[src/rtl/dmem_arbiter.sv]
// Two-port round-robin arbiter in front of a single-cycle data memory.
// Supports lockable bursts with a starvation limit and returns a registered response one cycle after each grant.
module dmem_arbiter #(
    parameter logic [31:0] DATA_SEG_BEGIN = 32'h1000,
    parameter int unsigned MAX_BURST      = 4
) (
    input  logic        clk,
    input  logic        rst_n,
    input  logic        req0_i,
    input  logic        req1_i,
    input  logic        lock0_i,
    input  logic        lock1_i,
    input  logic [31:0] addr0_i,
    input  logic [31:0] addr1_i,
    input  logic [31:0] wdata0_i,
    input  logic [31:0] wdata1_i,
    input  logic [3:0]  wstrb0_i,
    input  logic [3:0]  wstrb1_i,
    input  logic        we0_i,
    input  logic        we1_i,
    output logic        gnt0_o,
    output logic        gnt1_o,
    output logic        rsp_valid0_o,
    output logic        rsp_valid1_o,
    output logic [31:0] rdata0_o,
    output logic [31:0] rdata1_o,
    output logic [31:0] mem_addr_o,
    output logic [31:0] mem_wdata_o,
    output logic [3:0]  mem_wstrb_o,
    output logic        mem_we_o,
    input  logic [31:0] mem_rdata_i
);

    localparam logic [7:0] BURST_LIMIT = 8'(MAX_BURST);

    if (MAX_BURST < 1 || MAX_BURST > 255 || DATA_SEG_BEGIN[1:0] != 2'b00) begin : g_param_check
        $error("dmem_arbiter: MAX_BURST must be 1..255 and DATA_SEG_BEGIN word aligned");
    end

    logic        rr_ptr_q, rr_ptr_d;
    logic        owner_q, owner_d;
    logic        owned_q, owned_d;
    logic [7:0]  burst_cnt_q, burst_cnt_d;
    logic        rsp_valid0_q, rsp_valid0_d;
    logic        rsp_valid1_q, rsp_valid1_d;
    logic [31:0] rdata0_q, rdata0_d;
    logic [31:0] rdata1_q, rdata1_d;

    logic gnt0, gnt1, forced, owner_req, other_req, lock_g;

    // Grant decision: locked owner first (unless it has hit the burst limit), then round-robin.
    always_comb begin : arbitrate
        gnt0      = 1'b0;
        gnt1      = 1'b0;
        forced    = 1'b0;
        owner_req = owner_q ? req1_i : req0_i;
        other_req = owner_q ? req0_i : req1_i;
        if (rst_n) begin
            if (owned_q && owner_req) begin
                if (other_req && burst_cnt_q == BURST_LIMIT) begin
                    forced = 1'b1;
                    gnt0   = owner_q;
                    gnt1   = ~owner_q;
                end else begin
                    gnt0 = ~owner_q;
                    gnt1 = owner_q;
                end
            end else if (req0_i && !req1_i) begin
                gnt0 = 1'b1;
            end else if (req1_i && !req0_i) begin
                gnt1 = 1'b1;
            end else if (req0_i && req1_i) begin
                gnt0 = ~rr_ptr_q;
                gnt1 = rr_ptr_q;
            end
        end
    end

    always_comb begin : mem_mux
        mem_addr_o  = '0;
        mem_wdata_o = '0;
        mem_wstrb_o = '0;
        mem_we_o    = 1'b0;
        if (gnt0) begin
            mem_addr_o  = addr0_i;
            mem_wdata_o = wdata0_i;
            mem_wstrb_o = wstrb0_i;
            mem_we_o    = we0_i;
        end else if (gnt1) begin
            mem_addr_o  = addr1_i;
            mem_wdata_o = wdata1_i;
            mem_wstrb_o = wstrb1_i;
            mem_we_o    = we1_i;
        end
    end

    always_comb begin : next_state
        rr_ptr_d     = rr_ptr_q;
        owner_d      = owner_q;
        owned_d      = owned_q;
        burst_cnt_d  = burst_cnt_q;
        rsp_valid0_d = gnt0;
        rsp_valid1_d = gnt1;
        rdata0_d     = rdata0_q;
        rdata1_d     = rdata1_q;
        lock_g       = gnt1 ? lock1_i : lock0_i;

        // An owner that stops requesting gives up its lock.
        if (owned_q && !owner_req) begin
            owned_d     = 1'b0;
            burst_cnt_d = '0;
        end

        if (gnt0 || gnt1) begin
            rr_ptr_d = ~gnt1;
            if (forced || !lock_g) begin
                owned_d     = 1'b0;
                burst_cnt_d = '0;
            end else if (owned_q && owner_q == gnt1) begin
                burst_cnt_d = (burst_cnt_q == 8'hFF) ? 8'hFF : burst_cnt_q + 8'd1;
            end else begin
                owner_d     = gnt1;
                owned_d     = 1'b1;
                burst_cnt_d = 8'd1;
            end
        end

        if (gnt0) rdata0_d = we0_i ? '0 : mem_rdata_i;
        if (gnt1) rdata1_d = we1_i ? '0 : mem_rdata_i;
    end

    always_ff @(posedge clk or negedge rst_n) begin
        if (!rst_n) begin
            rr_ptr_q     <= 1'b0;
            owner_q      <= 1'b0;
            owned_q      <= 1'b0;
            burst_cnt_q  <= '0;
            rsp_valid0_q <= 1'b0;
            rsp_valid1_q <= 1'b0;
            rdata0_q     <= '0;
            rdata1_q     <= '0;
        end else begin
            rr_ptr_q     <= rr_ptr_d;
            owner_q      <= owner_d;
            owned_q      <= owned_d;
            burst_cnt_q  <= burst_cnt_d;
            rsp_valid0_q <= rsp_valid0_d;
            rsp_valid1_q <= rsp_valid1_d;
            rdata0_q     <= rdata0_d;
            rdata1_q     <= rdata1_d;
        end
    end

    assign gnt0_o       = gnt0;
    assign gnt1_o       = gnt1;
    assign rsp_valid0_o = rsp_valid0_q;
    assign rsp_valid1_o = rsp_valid1_q;
    assign rdata0_o     = rdata0_q;
    assign rdata1_o     = rdata1_q;

endmodule

[config.mk]
export PLATFORM = asap7
export DESIGN_NAME = dmem_arbiter
export DESIGN_NICKNAME = d
export VERILOG_FILES = /design/src/rtl/dmem_arbiter.sv
export SDC_FILE = /design/constraint.sdc
export NUM_CORES = 1
export LEC_CHECK = 0
export BUFFER_PORTS_ARGS = -buffer_cell BUFx3_ASAP7_75t_R
export CORE_MARGIN = 2.5
export CORE_UTILIZATION = 45
export CORNER = BC
export CTS_CLUSTER_SIZE = 20
export DETAILED_ROUTE_END_ITERATION = 8
export PLACE_DENSITY = 0.83
export SLEW_MARGIN = 20
export SYNTH_ARGS = -nofsm -noshare
export SYNTH_HDL_FRONTEND = slang
export SYNTH_SLANG_ARGS = --single-unit
[constraint.sdc]
# times in ps, capacitances in fF
create_clock -name clk -period 302 [get_ports clk]
set_clock_uncertainty 5 [all_clocks]
set_input_delay 30.2 -clock clk [delete_from_list [all_inputs] [get_ports clk]]
set_output_delay 30.2 -clock clk [all_outputs]
set_load 0.5 [all_outputs]
Word level (Yosys, flattened, before mapping):

Cells that the tools add are included.

* flip-flop bits (word level): 77
* latch bits: 0
* memory bits (writable): 0
* bits in read-only memories: 0
* input bits: 176
* output and inout port bits: 137
* logic and storage cells: 69
* memories: 0

* add/sub/neg operators: 1
* multiply operators: 0
* divide/modulo/power cells: 0
* $lt $le $gt $ge: 0
* eq/ne operators: 3
* shifts and indexed selects: 0
* multiplexer cells: 37
* bitwise logic cells: 5
* reduce and logical (&&, ||, !) cells: 15

Operators with widths (number)
* 32-bit 2-to-1 mux: 6
* 8-bit 2-to-1 mux: 5
* 1-bit 2-to-1 mux: 24
* 8-bit by 1-bit adder with 8-bit output (second input constant): 1
* 8-bit by 3-bit equality test with 1-bit output (second input constant): 1
* 8-bit equality test (second input constant): 1
* 4-bit 2-to-1 mux: 2
* 1-bit logical AND: 7
* 1-bit NOT: 5
* 1-bit zero test: 4
* 3-bit AND reduction: 1
* 1-bit logical OR: 2
* 2-bit nonzero test: 1
* 1-bit equality test: 1

Logic depth before layout (Yosys ltp):

* depth in word-level cells: 11
* mapped depth: 9
* mapped depth without buffers: 7

Worst setup path after synthesis:

No wires, ideal clock.

* path type: register to output
* start: reg burst_cnt_q[5]
* end: out mem_addr_o[0]
* arrival time: 223.2 ps
* data required time: 266.8 ps
* slack: 43.6 ps
* stages on the path, launching flop included: 9
* path buffers: 2
* path through: DFFASRHQNx1 -> AND4x1 -> AND5x1 -> AND4x1 -> OAI21x1 -> INVx2 -> BUFx3 -> BUFx3 -> AO22x2

* word-level cells in the longest chain between the ends: 7

Ends and longest elaborated chain
* start: declaration: line 43 `logic [7:0] burst_cnt_q, burst_cnt_d;`
* start signal: assignment: line 146 `burst_cnt_q <= burst_cnt_d;`
* 8-bit by 3-bit equality test with 1-bit output *: line 60 `if (other_req && burst_cnt_q == BURST_LIMIT) begin`
* 1-bit logical AND *: line 60
* 1-bit 2-to-1 mux: line 60
* 1-bit 2-to-1 mux: line 59 `if (owned_q && owner_req) begin`
* 1-bit 2-to-1 mux: line 58 `if (rst_n) begin`
* 32-bit 2-to-1 mux: line 89 `end else if (gnt1) begin`
* 32-bit 2-to-1 mux *: line 84 `if (gnt0) begin`
* end: declaration: line 27 `output logic [31:0] mem_addr_o,`

Every way passes the cells marked *; elsewhere a longest branch is shown, timed or not.

Worst setup path after layout:

* start: reg burst_cnt_q[5]
* end: out mem_wdata_o[30]

* word-level cells in the longest chain between the ends: 7

Ends and longest elaborated chain
* 8-bit by 3-bit equality test with 1-bit output *: line 60
* 1-bit logical AND *: line 60
* 1-bit 2-to-1 mux: line 60
* 1-bit 2-to-1 mux: line 59
* 1-bit 2-to-1 mux: line 58
* 32-bit 2-to-1 mux: line 89
* 32-bit 2-to-1 mux *: line 84
* end: declaration: line 28 `output logic [31:0] mem_wdata_o,`

Marks and branches as above.

==> impl_metrics.json <==
{
  "status": "complete, but fails checks",
  "violations": "setup timing",
  "syn_area_per_cell_um2": 0.137,
  "pin_count": 313,
  "worstSetupEndpointType": "output port",
  "min_period_over_period_pct": 104,
  "yosys-top-cells-count": "INVx1, DFFASRHQNx1, AO22x2",
  "ys.flop_type": "DFFASRHQNx1",
  "overflow": 0,
  "coreArea_um2": 145,
  "cts_made_buffers": 9,
  "grt_usage_pct": 11.1,
  "wl_m3_mm": 1.26,
  "drv_cap": 0,
  "yosysWarnings": 1,
  "worstPathMaxFanout": 24,
  "vias": 6917,
  "final_max_slew_viol_count": 0,
  "grt_pass1_wl_mm": 4.08,
  "m4_length_um": 486,
  "hold_viol": 0,
  "vias_per_cell": 6.78,
  "crit_cells": 8,
  "die_h_um": 17.3,
  "cp_data_arrival_time_ps": 278,
  "clock.fmax_mhz": 3190,
  "dr.first_iter.drc_count": 196,
  "critPathLaunchType": "flop",
  "worst_slack_ps": -11.3,
  "r2r-start": "burst_cnt_q[5]",
  "register_area_um2": 29.2,
  "grt_pass1_vias": 6416,
  "insertion_delay_ps": 48,
  "syn_to_final_growth_pct": 57.1,
  "drcViolationCount": 0,
  "synth_top_cell_area_share_pct": 42.9,
  "htree_levels": 3,
  "required_ps": 267,
  "cts_sinks": 77,
  "path_cells": "AND4x1 > AND5x1 > AND4x1 > OAI21x1 > INVx3 > BUFx12f > AO22x2 > BUFx3",
  "numPortBuffers": 312,
  "setup_violations": 66,
  "totalWireLength_mm": 2.90,
  "placed_cell_area_um2": 99.7,
  "synth_most_common_cell": "INVx1",
  "ir_drop_mv": 5.12,
  "ys_ff_latch": 77,
  "fill_cells": 708,
  "synth_largest_area_cell": "DFFASRHQNx1",
  "relSlewSlack_pct": 50.2,
  "p_leak_nw": 57.2,
  "cp_top_family": "simple AND/OR/NAND/NOR gates",
  "r2r-end": "burst_cnt_q[6]",
  "diodes": 0,
  "place_congestion": 0.620,
  "drive_gt1_share_pct": 54.5,
  "hold_path.class": "in2reg",
  "final_util_pct": 73.7,
  "hold_start": "lock1_i",
  "period_minus_slack_ps": 313,
  "cts_tree": "done",
  "slowest_delay_ps": 46,
  "p_per_area_nw_per_um2": 14300,
  "crit_path_frequent_cell": "AND4x1",
  "critPathBufInv": 3,
  "rows": 44,
  "initial_utilization_pct": 46.9,
  "endpoint": "mem_wdata_o[30]",
  "final_nets": 1103,
  "antenna_left": 0,
  "slowest_stage": "DFFASRHQNx1",
  "routedWlPerCell_um": 2.84,
  "r2r_cells": 8,
  "worst_pin_slew_ps": 159,
  "dieWidth_um": 17.3,
  "clkTransAtPathRegs_ps": 20,
  "cp-startpoint": "burst_cnt_q[5]",
  "rsz0062_at_grt": "true",
  "multiInputGateArea_um2": 31.0,
  "hpwl_mm": 2.33,
  "r2r_slack_ps": 21,
  "m2Wirelength_um": 732,
  "ys_seq_area_share_pct": 42.9,
  "first_pass_iters": 4,
  "synth_cell_types": 29,
  "cts_root_buf": "BUFx4",
  "synth_area_leaders": "DFFASRHQNx1, AO22x2, INVx1",
  "synthCells": 497,
  "clockBufferDepth": 2,
  "async_reset_ff_share_pct": 100,
  "dieArea_um2": 299,
  "path_class": "reg2out",
  "syn_area_um2": 68.0,
  "final_area_um2": 107,
  "grt_max_degree": 68
}
[layout by cell type, fill, tap and decap left out, types with 2 or more instances in the layout]
master       instances
INVx4                3
TIEHIx1             77
AO22x2              54
AOI21x1             34
INVx3                3
OAI21x1             36
BUFx6f               2
AND4x1               7
BUFx12f              4
DFFASRHQNx1         77
NAND2x1              8
INVx2                2
AO32x1               7
OR2x2                3
BUFx2               34
OR3x1               35
AO21x1               7
AO22x1              17
BUFx3              340
AND2x2               6
NOR2x1               4
BUFx4               11
INVx1              109
OA21x2              39
[worst min-delay path by stage]
stage	endpoint	slack, ps	cells past startpoint
2_1_floorplan	burst_cnt_q[0]	8	0
4_1_cts	owner_q	2	3
3_3_place_gp	burst_cnt_q[1]	30	1
6_report	owner_q	1	3
5_1_grt	owner_q	0.3	3
3_5_place_dp	burst_cnt_q[2]	30	1
[power by group]
part | leakage, nW | total, mW | switching [mW] | internal [mW]
registers | 8.71 | 0.553 | 0.0870 | 0.466
clock network | 1.32 | 0.259 | 0.152 | 0.107
logic | 47.2 | 0.711 | 0.295 | 0.416
[repair_timing]
action,in CTS,in global routing
hold buffers,34,0
endpoints found under the hold margin,72,0
pin swaps,23,7
setup endpoints to repair,69,70
gates resized for setup,23,8
setup buffers,4,13
cloned,2,2
[metal layers]
| layer | share of wire (%) | global-route usage [%] | up-vias |
|---|---|---|---|
| M7 | 0 | 0 | - |
| M6 | 0 | 0 | 0 |
| M5 | 14 | 8.68 | 0 |
| M4 | 17 | 7.97 | 280 |
| M3 | 44 | 20.5 | 674 |
| M2 | 25 | 18.1 | 3496 |
| M1 | - | - | 2467 |
[sequential cells by signal (all words and copies together) (netlist names)]
signal        count
rsp_valid0_o      1
rdata0_o         32
owned_q           1
rdata1_o         32
owner_q           1
rr_ptr_q          1
rsp_valid1_o      1
burst_cnt_q       8
[cells by family (layout without fill, tap and decap cells)]
logic type,Yosys count,count (layout),share of synthesized area [%]
xor gates and xnor gates,3,3,0.729
buffers and inverters,152,511,11.8
and+or+nand+nor,67,67,9.16
other,1,77,0.0643
AOI/OAI and AO/OA,197,197,35.3
DFF,77,77,42.9
[final cells by class]
type,instances,area share (%)
Clock inverter,6,0.696
Multi-Input combinational cell,267,29.0
Tie cell,77,3.15
Timing Repair Buffer,382,31.6
Inverter,112,4.67
Tap cell,88,2.40
Clock buffer,10,1.08
Timing Repair inverter,1,0.0546
Sequential cell,77,27.3
[worst register-to-register path, delay by kind of cell, from the launching register on]
kind / cells / stage delay (ps)
simple gates: 3 / 90
flops: 1 / 46
compound gates: 3 / 79
buf+inv: 2 / 48
[stage by stage]
stage | hold slack [ps] | setup TNS (ps) | power, mW | instances | setup WS [ps]
2_1_floorplan | 8.30 | 0 | 0.871 | 573 | 43.6
3_5_place_dp | 29.6 | 0 | 1.24 | 949 | 25.8
4_1_cts | 1.80 | -157 | 1.51 | 1005 | -4.61
6_report | 1.36 | -554 | 1.52 | 1020 | -11.3
3_3_place_gp | 29.8 | 0 | 1.22 | 949 | 26.5
5_1_grt | 0.259 | -855 | 1.58 | 1020 | -14.8
No activity file was read; power rests on OpenSTA's default activity.
